===== src/rtl/pipelined_control_unit_pkg.sv =====
// Shared definitions for the pipelined control unit: opcodes, control-word
// bit positions, FSM state type and the illegal-opcode helper.
package pipelined_control_unit_pkg;

    localparam int CTRL_W = 22;

    typedef enum logic [4:0] {
        OP_ADD  = 5'd0,  OP_SUB  = 5'd1,  OP_MUL  = 5'd2,  OP_DIV  = 5'd3,
        OP_MOD  = 5'd4,  OP_CMP  = 5'd5,  OP_AND  = 5'd6,  OP_OR   = 5'd7,
        OP_NOT  = 5'd8,  OP_MOV  = 5'd9,  OP_LSL  = 5'd10, OP_LSR  = 5'd11,
        OP_ASR  = 5'd12, OP_NOP  = 5'd13, OP_LD   = 5'd14, OP_ST   = 5'd15,
        OP_BEQ  = 5'd16, OP_BGT  = 5'd17, OP_B    = 5'd18, OP_CALL = 5'd19,
        OP_RET  = 5'd20
    } opcode_e;

    // Control word bit positions, isSt at bit 0 through isMov at bit 21
    localparam int IS_ST      = 0;
    localparam int IS_LD      = 1;
    localparam int IS_BEQ     = 2;
    localparam int IS_BGT     = 3;
    localparam int IS_RET     = 4;
    localparam int IS_IMM     = 5;
    localparam int IS_WB      = 6;
    localparam int IS_UBRANCH = 7;
    localparam int IS_CALL    = 8;
    localparam int IS_ADD     = 9;
    localparam int IS_SUB     = 10;
    localparam int IS_CMP     = 11;
    localparam int IS_MUL     = 12;
    localparam int IS_DIV     = 13;
    localparam int IS_MOD     = 14;
    localparam int IS_LSL     = 15;
    localparam int IS_LSR     = 16;
    localparam int IS_ASR     = 17;
    localparam int IS_OR      = 18;
    localparam int IS_AND     = 19;
    localparam int IS_NOT     = 20;
    localparam int IS_MOV     = 21;

    typedef enum logic [1:0] {
        ST_EMPTY = 2'd0,
        ST_WAIT  = 2'd1,
        ST_FULL  = 2'd2
    } state_e;

    function automatic logic is_illegal_op(input logic [4:0] op);
        return op > 5'd20;
    endfunction

endpackage


===== src/rtl/cu_decode.sv =====
// Purely combinational opcode/immediate-bit to control-word decoder.
module cu_decode
    import pipelined_control_unit_pkg::*;
(
    input  logic [4:0]        opcode,
    input  logic              imm,
    output logic [CTRL_W-1:0] ctrl
);

    always_comb begin
        ctrl         = '0;
        ctrl[IS_IMM] = imm;
        case (opcode_e'(opcode))
            OP_ADD:  begin ctrl[IS_ADD] = 1'b1; ctrl[IS_WB] = 1'b1; end
            OP_SUB:  begin ctrl[IS_SUB] = 1'b1; ctrl[IS_WB] = 1'b1; end
            OP_MUL:  begin ctrl[IS_MUL] = 1'b1; ctrl[IS_WB] = 1'b1; end
            OP_DIV:  begin ctrl[IS_DIV] = 1'b1; ctrl[IS_WB] = 1'b1; end
            OP_MOD:  begin ctrl[IS_MOD] = 1'b1; ctrl[IS_WB] = 1'b1; end
            OP_CMP:  ctrl[IS_CMP] = 1'b1;
            OP_AND:  begin ctrl[IS_AND] = 1'b1; ctrl[IS_WB] = 1'b1; end
            OP_OR:   begin ctrl[IS_OR]  = 1'b1; ctrl[IS_WB] = 1'b1; end
            OP_NOT:  begin ctrl[IS_NOT] = 1'b1; ctrl[IS_WB] = 1'b1; end
            OP_MOV:  begin ctrl[IS_MOV] = 1'b1; ctrl[IS_WB] = 1'b1; end
            OP_LSL:  begin ctrl[IS_LSL] = 1'b1; ctrl[IS_WB] = 1'b1; end
            OP_LSR:  begin ctrl[IS_LSR] = 1'b1; ctrl[IS_WB] = 1'b1; end
            OP_ASR:  begin ctrl[IS_ASR] = 1'b1; ctrl[IS_WB] = 1'b1; end
            OP_NOP:  ;
            // Memory ops reuse the adder for address generation
            OP_LD:   begin ctrl[IS_LD] = 1'b1; ctrl[IS_ADD] = 1'b1; ctrl[IS_WB] = 1'b1; end
            OP_ST:   begin ctrl[IS_ST] = 1'b1; ctrl[IS_ADD] = 1'b1; end
            OP_BEQ:  ctrl[IS_BEQ] = 1'b1;
            OP_BGT:  ctrl[IS_BGT] = 1'b1;
            OP_B:    ctrl[IS_UBRANCH] = 1'b1;
            OP_CALL: begin ctrl[IS_CALL] = 1'b1; ctrl[IS_UBRANCH] = 1'b1; ctrl[IS_WB] = 1'b1; end
            OP_RET:  begin ctrl[IS_RET] = 1'b1; ctrl[IS_UBRANCH] = 1'b1; end
            default: ;
        endcase
    end

endmodule


===== src/rtl/pipelined_control_unit.sv =====
// One-entry control-word stage with multi-cycle hold for mul/div/mod.
// Define CU_ILLEGAL_TRAP_EN to get a registered illegal-opcode flag.
module pipelined_control_unit
    import pipelined_control_unit_pkg::*;
#(
    parameter int INSN_W  = 32,
    parameter int MUL_LAT = 1,
    parameter int DIV_LAT = 4
) (
    input  logic              clk,
    input  logic              rst_n,
    input  logic              flush,
    input  logic              in_valid,
    output logic              in_ready,
    input  logic [INSN_W-1:0] insn,
    output logic              out_valid,
    input  logic              out_ready,
    output logic [CTRL_W-1:0] ctrl,
    output logic              busy,
    output logic              illegal
);

    localparam int MAX_LAT = (MUL_LAT > DIV_LAT) ? MUL_LAT : DIV_LAT;
    localparam int CNT_W   = (MAX_LAT > 1) ? $clog2(MAX_LAT) : 1;
    localparam logic [CNT_W-1:0] MUL_CNT = CNT_W'(MUL_LAT - 1);
    localparam logic [CNT_W-1:0] DIV_CNT = CNT_W'(DIV_LAT - 1);

    logic [4:0]        opcode;
    logic              imm_bit;
    logic              unused_insn_bits;
    logic [CTRL_W-1:0] dec_ctrl;
    logic [CNT_W-1:0]  lat_cnt;
    logic              load;

    state_e            state_reg, state_next;
    logic [CNT_W-1:0]  cnt_reg, cnt_next;
    logic [CTRL_W-1:0] ctrl_reg, ctrl_next;

    assign opcode           = insn[INSN_W-1 -: 5];
    assign imm_bit          = insn[INSN_W-6];
    assign unused_insn_bits = ^insn[INSN_W-7:0];

    cu_decode u_decode (
        .opcode (opcode),
        .imm    (imm_bit),
        .ctrl   (dec_ctrl)
    );

    // Extra cycles beyond the first; zero means straight to FULL
    always_comb begin
        lat_cnt = '0;
        case (opcode_e'(opcode))
            OP_MUL:         lat_cnt = MUL_CNT;
            OP_DIV, OP_MOD: lat_cnt = DIV_CNT;
            default:        lat_cnt = '0;
        endcase
    end

    assign in_ready  = (state_reg == ST_EMPTY) | ((state_reg == ST_FULL) & out_ready);
    assign out_valid = (state_reg == ST_FULL);
    assign busy      = (state_reg == ST_WAIT);
    assign ctrl      = ctrl_reg;

`ifdef CU_ILLEGAL_TRAP_EN
    logic illegal_reg, illegal_next;
    assign illegal = illegal_reg;
`else
    assign illegal = 1'b0;
`endif

    always_comb begin
        state_next = state_reg;
        cnt_next   = cnt_reg;
        ctrl_next  = ctrl_reg;
        load       = 1'b0;
`ifdef CU_ILLEGAL_TRAP_EN
        illegal_next = illegal_reg;
`endif
        if (flush) begin
            state_next = ST_EMPTY;
            cnt_next   = '0;
            ctrl_next  = '0;
`ifdef CU_ILLEGAL_TRAP_EN
            illegal_next = 1'b0;
`endif
        end else begin
            case (state_reg)
                ST_EMPTY: load = in_valid;
                ST_WAIT: begin
                    if (cnt_reg <= CNT_W'(1)) begin
                        state_next = ST_FULL;
                        cnt_next   = '0;
                    end else begin
                        cnt_next = cnt_reg - CNT_W'(1);
                    end
                end
                ST_FULL: begin
                    if (out_ready) begin
                        if (in_valid) load = 1'b1;
                        else          state_next = ST_EMPTY;
                    end
                end
                default: state_next = ST_EMPTY;
            endcase

            if (load) begin
                ctrl_next = dec_ctrl;
`ifdef CU_ILLEGAL_TRAP_EN
                illegal_next = is_illegal_op(opcode);
`endif
                if (lat_cnt != '0) begin
                    state_next = ST_WAIT;
                    cnt_next   = lat_cnt;
                end else begin
                    state_next = ST_FULL;
                    cnt_next   = '0;
                end
            end
        end
    end

    always_ff @(posedge clk or negedge rst_n) begin
        if (!rst_n) begin
            state_reg <= ST_EMPTY;
            cnt_reg   <= '0;
            ctrl_reg  <= '0;
`ifdef CU_ILLEGAL_TRAP_EN
            illegal_reg <= 1'b0;
`endif
        end else begin
            state_reg <= state_next;
            cnt_reg   <= cnt_next;
            ctrl_reg  <= ctrl_next;
`ifdef CU_ILLEGAL_TRAP_EN
            illegal_reg <= illegal_next;
`endif
        end
    end

endmodule


===== config.mk =====
export PLATFORM = ihp-sg13g2
export DESIGN_NAME = pipelined_control_unit
export DESIGN_NICKNAME = d
export VERILOG_FILES = /design/src/rtl/pipelined_control_unit_pkg.sv /design/src/rtl/cu_decode.sv /design/src/rtl/pipelined_control_unit.sv
export SDC_FILE = /design/constraint.sdc
export NUM_CORES = 1
export LEC_CHECK = 0
export BUFFER_PORTS_ARGS = -buffer_cell sg13g2_buf_4
export CORE_MARGIN = 18
export CORE_UTILIZATION = 53
export DETAILED_ROUTE_END_ITERATION = 12
export PLACE_DENSITY = 0.87
export SETUP_SLACK_MARGIN = 0.4
export SLEW_MARGIN = 10
export SYNTH_ARGS = -nofsm -noshare
export SYNTH_HDL_FRONTEND = slang
export SYNTH_HIERARCHICAL = 1
export SYNTH_SLANG_ARGS = --single-unit

===== constraint.sdc =====
create_clock -name clk -period 2.2 [get_ports clk]
set_input_delay 0 -clock clk [delete_from_list [all_inputs] [get_ports clk]]
set_output_delay 0 -clock clk [all_outputs]
set_load 0.02 [all_outputs]

==> summary.md, run 1 <==
| Metric | Value |
|---|---|
| Crit-path leading delay family | `simple AND/OR/NAND/NOR gates` |
| Clock power share | `between 10% and 20%` |
| Layout Cells excl Fill | `between 200 and 250` |
| #FFs+latches synth | `26` |
| Max Slew Vio Count | `0` |
| Post-Syn Nets | `between 200 and 250` |
| Cell area after synthesis | `about 2500 um2` |
| Final setup viols | `0` |
| Max transition margin | `approximately 91%` |
| # DRC | `0` |
| N_diodes | `0` |
| Num ports | `63` |
| Post-CTS setup buffers | `0` |
| Final wirelength | `approximately 4700 um` |
| Worst Path Required | `between 2 and 2.5 ns` |
| Status | `complete, no violations` |
| Hold Path Origin | `insn[31]` |
| Die height | `approximately 100 um` |
| Die width | `105 um` |
| Ys flop type | `dfrbpq_1` |
| Final Cycle Share | `53.8%` |
| GRT overflow | `0` |
| Arrival time worst endpoint | `between 1 and 1.5 ns` |
| Storage element area | `~1300 um2` |
| Post-Layout Inst Area | `around 3100 um2` |
| CTS tree | `built` |
| Max-Cap Viols | `0` |
| Sequential share of the synthesized area | `about half` |
| CP Class | `reg -> reg` |
| Layout cell share with drive strength beyond 1 | `20.0%` |
| Fin. Hold Viols | `0` |
| Antenna violations before repair | `0` |
| Full die area | `approximately 11,000 um2` |
| # rows | `17` |
| Sw Pwr | `~0.15 mW` |
| Hold path cells | `4` |
| WL/cell | `21.3 um` |
| Measured slew at the worst slew-check pin | `around 0.23 ns` |
| Setup TNS | `0 ns` |
| DR pass1 iterations | `4` |
| Clock skew | `about 0.014 ns` |
| First-pass GRT wire length | `7610 um` |
| Fmax | `around 0.85 GHz` |
| Comb power frac | `between 9 and 10%` |
| Worst-path clk slew | `roughly 0.08 ns` |
| CTS H-tree depth | `2` |
| Area of the multi-input gates | `just under 1000 um2` |
| Post-place instance area | `roughly 3000 um2` |
| Clock root buffer master | `buf_2` |
| Number of nets in the layout | `257` |
| Skew-Pair Late Insertion Delay | `about 0.20 ns` |
| Crit path cell chain | `nor2b_2 -> nand3b_1 -> buf_1 -> or4_1 -> o21ai_1` |
| Worst path max stage delay | `~0.25 ns` |
| Largest net degree at the start of global routing | `9` |
| CTS Buf Count | `5` |
| RD Place Congestion | `between 0.4 and 0.5` |
| WP depth | `5` |
| Reg power frac | `about three quarters` |
| Area growth, synth to finish | `24.3%` |
| CTS Buffer Depth | `2` |
| Max FFs per register | `22` |
| Initial Util | `between 50% and 60%` |
| Worst r2r src | `state_reg[0]` |
| WHS | `~0.03 ns` |
| Synth Area per Inst | `14.5 um2` |
| Startpoint Class | `flip-flop` |
| Critical path buffer and inverter count | `1` |
| Placed insts | `210` |
| Synth unique cells | `27` |
| Critical path endpoint category | `flip-flop` |
| Peak VDD IR | `2740 uV` |
| Number of global-route vias before repair | `~1.2k` |
| Num Clock Sinks | `26` |
| # port buffers | `35` |
| HPWL Detailed | `3820 um` |
| Fillcell total | `between 200 and 250` |
| Via/cell ratio | `around 5.6` |
| Iteration-0 DRC Markers | `99` |
| Total number of vias | `1,236` |
| HP Class | `in -> reg` |
| Post-Synthesis Cells | `172` |
| Max-fanout violation count | `0` |
| Final worst path period need | `between 1 and 1.5 ns` |
| DRT antenna net count | `0` |
| Worst path slowest cell | `dfrbpq_1` |
| Sw frac | `between 15 and 20%` |
| GR Util All Layers | `~6.3%` |
| Power Density | `282 nW/um2` |
| RSZ-0062 raised after global routing | `no` |
| Core footprint | `around 4400 um2` |
| Lkg Pwr | `~100 nW` |
| Worst setup path start | `state_reg[0]` |
| Yosys warnings | `4` |
| Register-to-Register Path Depth | `5` |
| Critical path fanouts, max | `7` |
| Internal power | `about 0.73 mW` |
| Tap cells | `0` |
[worst register-to-register path: stages (launching register included)]
cell	delay (ns)
dfrbpq_1	0.25
nor2b_2	0.10
nand3b_1	0.22
buf_1	0.19
or4_1	0.24
o21ai_1	0.06
[cell families (layout without fill, tap and decap cells)]
group,count (synthesis),after routing,share of synthesized area [%]
buffers and inverters,36,84,9.68
and+or+nand+nor,75,75,25.6
muxes,1,1,0.801
DFF,26,26,51.1
AOI/OAI and AO/OA,33,33,12.5
other,1,1,0.291
[cell type report]
type                            count  area share, %
Clock buffer                        5           1.46
Clock inverter                      2          0.351
Inverter                           27           4.74
Multi-Input combinational cell    109           31.3
Sequential cell                    26           41.1
Tie cell                            1          0.234
Timing Repair Buffer               50           20.8
[metrics by stage]
step	setup slack [ns]	power (mW)	util, %
after global placement	1.10	0.736	68.4
final	1.02	0.873	70.8
after CTS	1.02	0.876	70.8
after floorplan	1.38	0.702	-
after global routing	0.878	0.902	70.8
after detailed placement	1.06	0.740	68.4
[final timing paths]
check | end | slack, ns
worst max register to register | cnt_reg[1] | 1.02
max in group asynchronous | ctrl[15] | 1.29
worst min register to register | ctrl[10] | 0.30
min in group asynchronous | ctrl[7] | 0.35
worst min-delay path | ctrl[9] | 0.03
worst max-delay path | cnt_reg[1] | 1.02
[layout by cell type, fill, tap and decap left out, drive strengths merged]
cell          n
a21oi         6
a221oi        1
a22oi         1
and2          1
buf          52
dfrbpq       26
dlygate4sd3   3
inv          29
mux2          1
nand2        31
nand2b        3
nand3         2
nand3b        4
nor2         15
nor2b         6
nor3          5
nor4          3
o21ai        25
or2           2
or3           1
or4           2
tielo         1
[per-layer routing]
layer   routed length, um  part of all wire (%)  up-vias  GRT usage, %
Metal1                  -                     -      660             -
Metal2               2670                    57      560          17.8
Metal3               1960                    42       16          8.65
Metal4                 61                   1.3        0             0
Metal5                  0                     0        -             0
[power groups by stage]
| stage | clock (mW) | combinational [mW] | sequential [mW] |
|---|---|---|---|
| after floorplan | 0 | 0.0409 | 0.661 |
| after global placement | 0 | 0.0784 | 0.658 |
| after detailed placement | 0 | 0.0815 | 0.658 |
| after CTS | 0.147 | 0.0852 | 0.644 |
| after global routing | 0.166 | 0.0936 | 0.642 |
| final | 0.144 | 0.0854 | 0.644 |
[cell usage after synthesis (2+ instances only)]
cell	n	area (um2)
or4_1	2	29.0
or2_1	2	18.1
inv_1	27	147
nor4_1	3	32.7
nor2_1	14	102
nor3_1	5	45.4
nand2b_1	3	27.2
buf_2	3	27.2
o21ai_1	25	227
buf_1	4	29.0
a21oi_1	5	45.4
dfrbpq_1	26	1270
nand3_1	2	18.1
nand3b_1	4	50.8
nor2b_1	5	45.4
nand2_1	31	225
[timing repair]
item	CTS	global route
hold buffers	3	0
endpoints found under the hold margin	5	0
resized for setup	0	0
Power figures use the tool's default switching activity.
==> run 2: changes to the inputs <==
CORE_UTILIZATION = 49   (was 53)
PLACE_DENSITY = 0.81   (was 0.87)
clock period = 1.2 ns   (was 2.2 ns; I/O delays follow)
==> run 2 against run 1 <==
  * Design area grew 10%
  * Critical endpoint unchanged
  * Critical path type unchanged
  * Register-to-register slack lost 0.70 ns
  * Combinational power grew 140%
  * Largest power group unchanged
  * Clock skew shrank 0.0065 ns
  * First-iteration DRC count grew 55%
  * Sequential share of layout area shrank 3.7 points
  * Critical path depth shrank 1
  * Clock power grew to 2.5 times the previous value
==> summary.md, run 2 (same netlist as run 1, synthesis figures left out) <==
| Metric | Value |
|---|---|
| Status | `complete, no violations (unchanged)` |
| GRT overflow | `0 (unchanged)` |
| HPWL Detailed | `3930 um (was 3820 um)` |
| Via/cell ratio | `5.65 (was 5.62)` |
| CTS Buffer Depth | `2 (unchanged)` |
| Critical path endpoint category | `flip-flop (unchanged)` |
| Max-Cap Viols | `0 (unchanged)` |
| Max Slew Vio Count | `0 (unchanged)` |
| Startpoint Class | `flip-flop (unchanged)` |
| Setup TNS | `0 ns (unchanged)` |
| WHS | `0.0514 ns (was 0.0295 ns)` |
| Final Cycle Share | `73.2% (was 53.8%)` |
| Power Density | `515 nW/um2 (was 282 nW/um2)` |
| Finished Core Util | `70.6% (was 70.8%)` |
| Critical path fanouts, max | `4 (was 7)` |
| Number of global-route vias before repair | `1,264 (was 1,226)` |
| Die height | `107 um (was 105 um)` |
| Most frequent cells in the layout | `buf_4, inv_1, o21ai_1 (was buf_4, nand2_1, inv_1)` |
| GR Util All Layers | `6.79% (was 6.31%)` |
| Iteration-0 DRC Markers | `153 (was 99)` |
| Fillcell total | `225 (was 209)` |
| Total number of vias | `1,316 (was 1,236)` |
| Worst Path Required | `1.27 ns (was 2.28 ns)` |
| Arrival time worst endpoint | `0.95 ns (was 1.26 ns)` |
| CP Class | `reg -> reg (unchanged)` |
| Antenna violations before repair | `0 (unchanged)` |
| Max FFs per register | `22 (unchanged)` |
| # port buffers | `35 (unchanged)` |
| Final setup viols | `0 (unchanged)` |
| Measured slew at the worst slew-check pin | `0.212 ns (was 0.229 ns)` |
| CTS H-tree depth | `2 (unchanged)` |
| Internal power | `1.45 mW (was 0.726 mW)` |
| Skew-Pair Late Insertion Delay | `0.20 ns (about the same)` |
| Area growth, synth to finish | `37.0% (was 24.3%)` |
| Core footprint | `4830 um2 (was 4380 um2)` |
| Most common cell after layout, fill and taps aside | `buf_4 (unchanged)` |
| Layout cell share with drive strength beyond 1 | `30.9% (was 20.0%)` |
| RSZ-0062 raised after global routing | `yes (was no)` |
| Largest net degree at the start of global routing | `9 (unchanged)` |
| Final wirelength | `5390 um (was 4690 um)` |
| Clock power share | `20.8% (was 16.5%)` |
| Fin. Hold Viols | `0 (unchanged)` |
| Max transition margin | `91.6% (was 90.9%)` |
| WL/cell | `23.1 um (was 21.3 um)` |
| Area of the multi-input gates | `1030 um2 (was 971 um2)` |
| Peak VDD IR | `4850 uV (was 2740 uV)` |
| # rows | `18 (was 17)` |
| # DRC | `0 (unchanged)` |
| Num ports | `63 (unchanged)` |
| Clock skew | `0.00771 ns (was 0.0142 ns)` |
| Worst-path clk slew | `0.05 ns (was 0.08 ns)` |
| N_diodes | `0 (unchanged)` |
| HP Class | `in -> reg (unchanged)` |
| Number of nets in the layout | `269 (was 257)` |
| Clock root buffer master | `buf_4 (was buf_2)` |
| Sw frac | `17.5% (was 16.9%)` |
| RD Place Congestion | `0.491 (was 0.479)` |
| Reg power frac | `67.6% (was 73.7%)` |
| DRT antenna net count | `0 (unchanged)` |
| Die width | `107 um (was 105 um)` |
| Sw Pwr | `0.308 mW (was 0.148 mW)` |
| Tap cells | `0 (unchanged)` |
| Final worst path period need | `0.879 ns (was 1.18 ns)` |
| Storage element area | `1280 um2 (was 1270 um2)` |
| Num Clock Sinks | `26 (unchanged)` |
| Initial Util | `51.6% (was 56.9%)` |
| DR pass1 iterations | `4 (unchanged)` |
| CTS Buf Count | `5 (unchanged)` |
| Max-fanout violation count | `0 (unchanged)` |
| Fmax | `1.14 GHz (was 0.845 GHz)` |
| First-pass GRT wire length | `8340 um (was 7610 um)` |
| Comb power frac | `11.6% (was 9.8%)` |
| CTS tree | `built (unchanged)` |
| Lkg Pwr | `116 nW (was 100 nW)` |
| Full die area | `11,500 um2 (was 10,900 um2)` |
[run 2: changes by cell type in the layout (fill, tap and decap cells not counted), sizes merged]
| cell | delta |
|---|---|
| buf | +13 |
[run 2: worst max-delay path, stage by stage, from the launching register on]
cell and delay, ns:
dfrbpq_2 0.20, nor2b_2 0.05, nand3b_1 0.16, or4_1 0.27
o21ai_1 0.07
[run 2: layout make-up]
type / count / share of cell area (%)
flip-flops and latches: 26 / 37.4
tie cells: 1 / 0.213
clock buffers: 6 / 2.34
inverters: 27 / 4.30
clock inverters: 2 / 0.319
multi-input cells: 109 / 30.1
repair buffers: 62 / 25.3
[run 2: metal layers]
layer / track usage (%) / part of all wire [%] / wire length, um / up-vias
Metal1: - / - / - / 691
Metal2: 18.6 / 56 / 3020 / 601
Metal3: 9.67 / 41 / 2220 / 24
Metal4: 0 / 2.8 / 152 / 0
Metal5: 0 / 0 / 0 / -
[run 2: final timing paths]
| path | depth (start not counted) | end | slack (ns) | startpoint |
|---|---|---|---|---|
| max | 4 | cnt_reg[1] | 0.32 | state_reg[0] |
| min | 3 | state_reg[0] | 0.05 | flush |
| max reg2reg | 4 | cnt_reg[1] | 0.32 | state_reg[0] |
| min reg2reg | 2 | ctrl[5] | 0.29 | ctrl[5] |
| max in group asynchronous | 3 | ctrl[0] | 0.55 | rst_n |
| min in group asynchronous | 2 | ctrl[21] | 0.38 | rst_n |
[run 2: through the flow]
stage | power, mW | instance area, um2 | std cells | setup slack, ns
5_1_grt | 1.82 | 3410 | 233 | 0.244
3_3_place_gp | 1.35 | 2990 | 209 | 0.234
2_1_floorplan | 1.29 | 2490 | 172 | 0.394
4_1_cts | 1.73 | 3230 | 228 | 0.307
6_report | 1.76 | 3410 | 233 | 0.321
3_5_place_dp | 1.36 | 2990 | 209 | 0.213
[run 2: power groups by stage]
stage	logic, mW	registers [mW]	clock network [mW]
floorplan	0.0750	1.21	0
global placement	0.145	1.21	0
detailed placement	0.150	1.21	0
CTS	0.173	1.19	0.368
global route	0.220	1.19	0.414
finish	0.204	1.19	0.366
[run 2: timing repair]
item | CTS | global route
hold buffers | 2 | 1
cloned | 0 | 0
hold endpoints to repair | 2 | 4
setup buffers | 9 | 4
setup endpoints to repair | 25 | 28
pin swaps | 5 | 4
gates resized for setup | 7 | 25
